[config.mk]
export PLATFORM = asap7
export DESIGN_NAME = bcd_to_bin
export DESIGN_NICKNAME = d
export VERILOG_FILES = /design/src/rtl/bcd_to_bin.sv
export SDC_FILE = /design/constraint.sdc
export NUM_CORES = 1
export LEC_CHECK = 0
export ABC_AREA = 0
export BUFFER_PORTS_ARGS = -buffer_cell BUFx2_ASAP7_75t_R
export CAP_MARGIN = 0
export CORE_MARGIN = 1
export CORE_UTILIZATION = 40
export CORNER = BC
export DETAILED_ROUTE_END_ITERATION = 6
export PLACE_DENSITY = 0.64
export REMOVE_ABC_BUFFERS = 1
export SETUP_SLACK_MARGIN = 5.0
export SLEW_MARGIN = 20
export SYNTH_ARGS = -nofsm -noshare
export SYNTH_HDL_FRONTEND = slang
export SYNTH_SLANG_ARGS = --single-unit
export TNS_END_PERCENT = 30
[constraint.sdc]
# times in ps, capacitances in fF
create_clock -name clk -period 406 [get_ports clk]
set_clock_uncertainty 15 [all_clocks]
set_input_delay 40.6 -clock clk [delete_from_list [all_inputs] [get_ports clk]]
set_output_delay 40.6 -clock clk [all_outputs]
set_load 2 [all_outputs]
[src/rtl/bcd_to_bin.sv]
// Packed-BCD to binary converter using reverse double-dabble, one bit per clock.
// A start in IDLE latches the operand. A word containing any digit above 9 is
// rejected on the same edge with an err/done pulse. Every other word is
// converted in W shift cycles.
module bcd_to_bin #(
  parameter int DIGITS = 8
) (
  input  logic                  clk,
  input  logic                  rst,
  input  logic                  start,
  input  logic [4*DIGITS-1:0]   bcd_in,
  output logic                  busy,
  output logic                  done,
  output logic                  err,
  output logic [4*DIGITS-1:0]   binary_out
);

  localparam int W  = 4 * DIGITS;
  localparam int CW = $clog2(W + 1);

  // state | meaning
  // IDLE  | waiting for start; done/err pulse cycles are spent here
  // SHIFT | one reverse double-dabble step per clock, W steps in total
  typedef enum logic {IDLE, SHIFT} state_t;

  state_t          state, state_next;
  logic [W-1:0]    bcd_reg, bin_reg;
  logic [CW-1:0]   cnt;
  logic            bad_digit;
  logic            last_shift;
  logic [W-1:0]    bcd_shift, bcd_fix, bin_shift;

  // Flag any non-decimal digit on the operand being offered at start
  always_comb begin
    bad_digit = 1'b0;
    for (int i = 0; i < DIGITS; i++) begin
      if (bcd_in[4*i +: 4] > 4'd9) bad_digit = 1'b1;
    end
  end

  // One shift step: move the BCD LSB into the binary MSB, then pull each digit >= 8 back by 3
  always_comb begin
    bin_shift = {bcd_reg[0], bin_reg[W-1:1]};
    bcd_shift = {1'b0, bcd_reg[W-1:1]};
    bcd_fix   = bcd_shift;
    for (int i = 0; i < DIGITS; i++) begin
      if (bcd_shift[4*i +: 4] >= 4'd8) bcd_fix[4*i +: 4] = bcd_shift[4*i +: 4] - 4'd3;
    end
  end

  assign last_shift = (cnt == CW'(W - 1));

  // State register and datapath; done is a registered one-cycle pulse
  always_ff @(posedge clk) begin
    if (rst) begin
      state      <= IDLE;
      done       <= 1'b0;
      err        <= 1'b0;
      binary_out <= '0;
      bcd_reg    <= '0;
      bin_reg    <= '0;
      cnt        <= '0;
    end else begin
      state <= state_next;
      done  <= 1'b0;
      case (state)
        IDLE: begin
          if (start) begin
            bcd_reg <= bcd_in;
            bin_reg <= '0;
            cnt     <= '0;
            if (bad_digit) begin
              done       <= 1'b1;
              err        <= 1'b1;
              binary_out <= '0;
            end else begin
              err <= 1'b0;
            end
          end
        end
        SHIFT: begin
          bcd_reg <= bcd_fix;
          bin_reg <= bin_shift;
          cnt     <= cnt + CW'(1);
          if (last_shift) begin
            binary_out <= bin_shift;
            done       <= 1'b1;
          end
        end
        default: ;
      endcase
    end
  end

  // Next-state decode
  always_comb begin
    state_next = state;
    case (state)
      IDLE:    if (start && !bad_digit) state_next = SHIFT;
      SHIFT:   if (last_shift) state_next = IDLE;
      default: state_next = IDLE;
    endcase
  end

  // Busy is exactly the SHIFT phase
  always_comb begin
    busy = (state == SHIFT);
  end

endmodule

==> qor.csv, run 1 <==
metric;value;unit
status;completed;
seq_area_frac_synth;42.8;%
r2r_cells;4;
r2r_start;busy;
fp.dieH;15.3;µm
drive_gt1_share;39.9;%
ys.flop_type;DFFHQNx1;
maxCapViolCount;0;
path_cells;INVx1 -> BUFx2;
root_buffer;BUFx4;
path_depth;2;
wl_m4;118;µm
r2r_end;binary_out[3];
crit_path_top_delay_cell;INVx1;
crit_required;350;ps
grt_pass1_vias;4250;
hold_start;bcd_in[30];
final.setup.tns;0;ps
syn-instance-count;503;
synth_seq_cells;104;
place_inst;629;
fin_util;45.1;%
cts_setup_buffers;0;
syn-cell-area;70.8;µm²
end_kind;output pin;
top_layer_used;M5;
total_leakage_power;43.6;nW
hold_viol;0;
rsz0062_at_grt;false;
min_period_over_period;72.0;%
drt_iter0_drc;85;
tightest_slew;173;ps
yosys.area.top_type;DFFHQNx1;
critPathArrivalTime;237;ps
die_area;234;µm²
holdWs;5.09;ps
initial_core_util;41.3;%
synth.top_cell.area_share;42.8;%
wirelength;1210;µm
dieWidth;15.3;µm
reg2reg_slack;139;ps
rows;48;
layout.cells.non_filler;648;
hold_class;in -> reg;
drc;0;
max_freq;3420;MHz
ys.warnings.count;1;
grt_max_degree;51;
ant_nets;0;
core;171;µm²
powerDensity;9640;nW/µm²
cts-buffers-inserted;9;
wl_m3;579;µm
grt_pass1_wl;1980;µm
clk_transition_reported_paths;23;ps
synth.most_common_cell;DFFHQNx1;
fin_crit;292;ps
wl_per_cell;1.87;µm
cts_sinks;104;
drtPass1Iterations;4;
critical_path_class;reg -> out;
grt_remaining_overflow;0;
cp-start-kind;register;
crit_buf_inv;2;
critPathMaxFanout;24;
slew_violations;0;
final_nets;582;
m2_length;492;µm
ir_worst_vdd;2690;µV
nFillCells;852;
n_antenna_cell;0;
yosys-top-cells-area;DFFHQNx1, OAI22x1, OA211x2;
async_flop_share;0;%
syn_to_final_growth;9.23;%
vias_per_cell;6.94;
path_delay_family;buffers and inverters;
clk_latency;50;ps
io_pins;70;
setup_viol;0;
htreeDepth;3;
whs_path_depth;4;
cts_buffer_depth;2;
port_buffers;69;
cpPeakStageDelay;78;ps
finalWeightedCongestion;0.522;
cts_tree;built;
track_usage;6.52;%
min_to;bcd_reg[30];
max_slew_margin;46.0;%
synth_area_per_cell;0.141;µm²
hpwl;820;µm
ys_top_cells_by_count;DFFHQNx1, OAI22x1, INVx1;
synth_cell_types;29;
dr_total_vias;4499;
tightest hold or removal path, stage by stage:
cell and delay (ps):
BUFx2 12, NAND2x1 8, OA211x2 17, AOI211x1 6
what timing repair did:
item,in CTS,in global routing
hold endpoints to repair,9,0
gates resized for setup,0,0
hold buffers,3,0
cell type report:
cell class | count | area, µm² | share of cell area, %
Inverter | 61 | 2.68 | 3.47
Clock inverter | 3 | 0.350 | 0.453
Timing Repair Buffer | 77 | 5.69 | 7.35
Tap cell | 96 | 2.80 | 3.62
Multi-Input combinational cell | 294 | 33.7 | 43.6
Clock buffer | 13 | 1.78 | 2.30
Sequential cell | 104 | 30.3 | 39.2
kinds of logic (layout without fill, tap and decap cells):
kind of cell	count (synthesis)	in the layout	synth area share, %
and+or+nand+nor	100	100	12.7
xor gates and xnor gates	14	14	3.17
DFF	104	104	42.8
buffers and inverters	105	154	9.58
AOI/OAI and AO/OA	180	180	31.7
metrics by stage:
stage / worst slack [ps] / cell area, µm² / power, mW
after global placement: 155 / 75.0 / 0.503
after global routing: 104 / 77.3 / 0.764
after detailed placement: 153 / 75.0 / 0.505
after floorplan: -74.4 / 66.7 / 0.482
after CTS: 113 / 77.3 / 0.750
final: 114 / 77.3 / 0.745
per-layer routing:
metal,track usage (%),vias to the layer above
M5,1.26,0
M2,14.3,2427
M3,12.8,218
M6,0,0
M1,-,1826
M7,0,-
M4,3.49,28
report_power, final:
| group | total, mW | internal, mW | switching, mW |
|---|---|---|---|
| clock network | 0.256 | 0.119 | 0.137 |
| logic | 0.0824 | 0.0446 | 0.0377 |
| registers | 0.407 | 0.393 | 0.0143 |
how the worst max path moves through the flow:
stage,from,endpoint
5_1_grt,busy,busy
6_report,busy,busy
2_1_floorplan,busy,cnt[0]
3_5_place_dp,busy,binary_out[1]
4_1_cts,busy,busy
3_3_place_gp,rst,bin_reg[1]
cell usage in the layout, fill, tap and decap left out, drive strengths merged, types with 10 or more instances in the layout:
master,instances
DFFHQN,104
OAI22,63
AND2,33
NAND2,27
OR3,12
OA21,25
BUF,90
AO21,19
NOR2,10
INV,64
OAI21,15
OA211,47
(Power assumes the default switching activity.)
==> run 2: changes to the inputs <==
Settings changed: ABC_AREA 0 to 1.
Clock period 406 ps to 274 ps, I/O delays scaled along.
==> run 2 against run 1 <==
  * First-iteration DRC count up 29%
  * Non-clock buffer count increased by 58
  * Wire length is 13% higher
  * Synthesized area rose by 10%
  * Critical path type is now reg -> reg
  * Largest power group unchanged
==> qor.csv, run 2 <==
metric;value;unit
status;completed;
clk_transition_reported_paths;23;ps
cts_sinks;104;
drive_gt1_share;39.6;%
async_flop_share;0;%
wl_m3;672;µm
crit_buf_inv;3;
dp_worst_setup_slack;39.9;ps
synth.most_common_cell;DFFHQNx1;
root_buffer;BUFx4;
crit_path_top_delay_cell;DFFHQNx2;
grt_max_degree;64;
synth_area_per_cell;0.127;µm²
grt_remaining_overflow;0;
wl_per_cell;1.65;µm
vias_per_cell;6.38;
synth_seq_cells;104;
path_cells;BUFx3 -> AND2x2 -> INVx1 -> AOI21x1 -> BUFx3 -> OAI21x1 -> AOI21x1;
fin_crit;240;ps
cts-buffers-inserted;9;
maxCapViolCount;0;
ys_top_cells_by_count;DFFHQNx1, INVx1, OA21x2;
wl_m4;106;µm
htreeDepth;3;
yosys-top-cells-area;DFFHQNx1, OA21x2, OAI21x1;
min_period_over_period;87.4;%
crit_required;297;ps
final_common_cell;BUFx2;
hold_class;in -> reg;
max_slew_margin;53.0;%
hold_viol;0;
drtPass1Iterations;3;
critPathMaxFanout;32;
setup_ws;34.4;ps
final_cell_mix;BUFx2, DFFHQNx1, INVx1, OA21x2, NOR2x1;
drt_iter0_drc;110;
grt_pass1_vias;5128;
seq_area_frac_synth;38.8;%
rsz0062_at_grt;false;
clk_latency;50;ps
total_leakage_power;55.4;nW
path_delay_family;buffers and inverters;
final_nets;760;
dr_total_vias;5304;
io_pins;70;
n_antenna_cell;0;
track_usage;6.73;%
dieWidth;16.0;µm
fp.dieH;16.0;µm
cp-start-kind;register;
critPathArrivalTime;263;ps
drc;0;
setup_viol;0;
final_cell_area;89.7;µm²
cpPeakStageDelay;52;ps
placed_cell_area;83.9;µm²
die_area;255;µm²
ys.flop_type;DFFHQNx1;
end_kind;register;
rows;51;
hpwl;913;µm
tightest_slew;150;ps
powerDensity;11900;nW/µm²
nFillCells;967;
initial_core_util;40.8;%
yosys.area.top_type;DFFHQNx1;
core;192;µm²
max_freq;4170;MHz
grt_pass1_wl;2320;µm
wirelength;1380;µm
ir_worst_vdd;3860;µV
synth.top_cell.area_share;38.8;%
slew_violations;0;
ys.warnings.count;1;
syn-cell-area;78.2;µm²
synth_cell_types;25;
cts_tree;built;
finalWeightedCongestion;0.535;
total_power;1.07;mW
critical_path_class;reg -> reg;
port_buffers;69;
syn-instance-count;615;
cts_buffer_depth;2;
syn_to_final_growth;14.8;%
ant_nets;0;
m2_length;581;µm
[run 2: cell count changes after synthesis, sizes merged, moves of 15 or more]
cell / change
OA21: +33
AO21: +21
OA211: -44
OAI21: +28
AOI21: +37
INV: +41
NOR2: +38
NAND2: +15
OAI22: -63
AO22: +23
[run 2: cells by family (layout without fill, tap and decap cells)]
group / after synthesis / in the layout / share of synthesized area (%)
AO/OA/AOI/OAI: 218 / 218 / 30.7
AND/OR/NAND/NOR: 148 / 148 / 19.1
buffers and inverters: 138 / 253 / 9.96
flip-flops: 104 / 104 / 38.8
XOR/XNOR: 7 / 7 / 1.44
[run 2: area by class of cell]
cell class                      instances  area [µm²]  share of cell area [%]
Multi-Input combinational cell        373        40.1                    44.7
Sequential cell                       104        30.3                    33.8
Timing Repair Buffer                  135        10.0                    11.2
Inverter                              102        4.52                    5.04
Tap cell                              102        2.97                    3.31
Clock buffer                           12        1.34                    1.49
Clock inverter                          4       0.437                   0.487
[run 2: worst paths after layout]
path                              from              to  slack (ps)  cells past startpoint
worst max register to register    busy  binary_out[11]          34                      7
worst min-delay path             start             err           2                      4
worst min register to register  cnt[4]          cnt[4]          30                      2
worst max-delay path              busy  binary_out[11]          34                      7
[run 2: power breakdown]
group	leakage (nW)	total [mW]	internal, mW	switching (mW)
logic	36.9	0.141	0.0634	0.0775
registers	17.1	0.591	0.580	0.0103
clock network	1.40	0.339	0.130	0.209
total	55.4	1.07	0.774	0.297
[run 2: routing by layer]
layer	up-vias	part of all wire, %	GRT usage, %
M7	-	0	0
M3	217	49	13.5
M1	2208	-	-
M4	28	7.7	2.69
M5	0	1.2	1.21
M6	0	0	0
M2	2851	42	15.3
[run 2: per-stage QoR]
step	hold WS, ps	setup TNS, ps	cells	util, %
2_1_floorplan	7.13	-20580	579	-
3_3_place_gp	29.6	0	760	43.7
3_5_place_dp	29.5	0	760	43.7
4_1_cts	0.0650	0	829	46.7
5_1_grt	0.128	0	832	46.8
6_report	1.85	0	832	46.8
[run 2: worst reg2reg max path, stage by stage (launching register included)]
cell	delay [ps]
DFFHQNx2	52
BUFx3	28
AND2x2	25
INVx1	14
AOI21x1	11
BUFx3	40
OAI21x1	33
AOI21x1	10
[run 2: timing repair]
item,4_1_cts,5_1_grt
resized for setup,0,0
hold endpoints to repair,34,3
hold buffers,53,3
setup buffers,0,0
==> run 3: changes to the inputs <==
Settings changed: PLACE_DENSITY 0.64 to 0.59.
==> run 3 against run 2 <==
  * Maximum frequency increased by 2.9%
  * Flip-flop and latch count unchanged
  * Die area unchanged
  * Wire length decreased by 1.0%
  * Critical path depth decreased by 1
  * Cell count increased by 0.72%
  * Non-clock buffer count increased by 6
  * Register-to-register slack improved by 7 ps
  * Clock power decreased by 2%
  * First-iteration DRC count decreased by 28%
  * Via count decreased by 1.4%
  * Largest cell class unchanged
==> qor.csv, run 3 (synthesis gave the netlist of run 2 again) <==
metric;value;unit
syn_to_final_growth;16.0;%
clk_latency;52;ps
status;completed;
core;192;µm²
cts-buffers-inserted;9;
fin_crit;233;ps
final_cell_mix;BUFx2, DFFHQNx1, INVx1, OA21x2, NOR2x1;
io_pins;70;
hold_viol;0;
total_power;1.07;mW
die_area;255;µm²
critical_path_class;reg -> reg;
max_freq;4300;MHz
end_kind;register;
vias_per_cell;6.24;
root_buffer;BUFx4;
grt_pass1_vias;5166;
rows;51;
ctsResizeCount;0;
crit_required;298;ps
powerDensity;11800;nW/µm²
final_common_cell;BUFx2;
drtPass1Iterations;2;
wl_per_cell;1.63;µm
clk_transition_reported_paths;25;ps
critPathArrivalTime;257;ps
tightest_slew;142;ps
layout.cells.non_filler;838;
max_slew_margin;55.7;%
htreeDepth;3;
placed_cell_area;84.4;µm²
fin_util;47.3;%
grt_remaining_overflow;0;
rsz0062_at_grt;false;
fp.dieH;16.0;µm
finalWeightedCongestion;0.535;
ant_nets;0;
initial_core_util;40.8;%
min_period_over_period;85.0;%
hpwl;931;µm
total_leakage_power;55.9;nW
setup_viol;0;
place_inst;765;
cts_tree;built;
cp-start-kind;register;
final_cell_area;90.7;µm²
track_usage;6.80;%
cts_buffer_depth;2;
final_nets;766;
seq_area;30.3;µm²
hold_class;in -> reg;
dieWidth;16.0;µm
grt_pass1_wl;2340;µm
critPathMaxFanout;35;
slew_violations;0;
port_buffers;69;
drive_gt1_share;40.1;%
dr_total_vias;5228;
n_antenna_cell;0;
nFillCells;1005;
maxCapViolCount;0;
drc;0;
cts_sinks;104;
grt_max_degree;42;
ir_worst_vdd;4250;µV
drt_iter0_drc;79;
wirelength;1360;µm
multi_input_area;40.1;µm²
## run 3: path summary, 6_finish.rpt
path	from	cells past startpoint	slack, ps	endpoint
worst min-delay path	rst	3	2	bin_reg[14]
worst min register to register	cnt[4]	2	32	cnt[4]
worst max register to register	busy	6	41	binary_out[14]
worst max-delay path	busy	6	41	binary_out[14]
## run 3: area by class of cell
class	instances	area share, %
multi-input cells	373	44.2
flip-flops and latches	104	33.4
repair buffers	141	11.8
inverters	102	4.98
well taps	102	3.28
clock buffers	11	1.27
clock inverters	5	1.09
## run 3: metal layers
layer	track usage [%]	routed length, µm	up-vias
M1	-	-	2220
M2	16.0	607	2790
M3	13.3	638	188
M4	2.60	92	30
M5	1.26	24	0
M6	0	0	0
M7	0	0	-
## run 3: power by group
part	internal (mW)	switching, mW
combinational	0.0660	0.0786
clock	0.115	0.216
sequential	0.580	0.0102
## run 3: timing repair
item                                   CTS  global route
hold buffers                            56             1
setup endpoints to repair                0             0
setup buffers                            0             0
endpoints found under the hold margin   34             1
## run 3: metrics by stage
stage / setup WS [ps] / setup TNS, ps / hold WS (ps)
6_report: 41.2 / 0 / 2.14
5_1_grt: 36.8 / 0 / 0.330
4_1_cts: 47.5 / 0 / 0.0446
3_5_place_dp: 44.5 / 0 / 30.0
3_3_place_gp: 48.3 / 0 / 29.2
2_1_floorplan: -334 / -20580 / 7.13
## run 3: worst max-delay path, stage by stage (launching register included)
cell,delay (ps)
DFFHQNx2,54
AND2x2,22
BUFx3,30
AOI21x1,26
BUFx6f,33
NAND2x1,12
AOI21x1,10
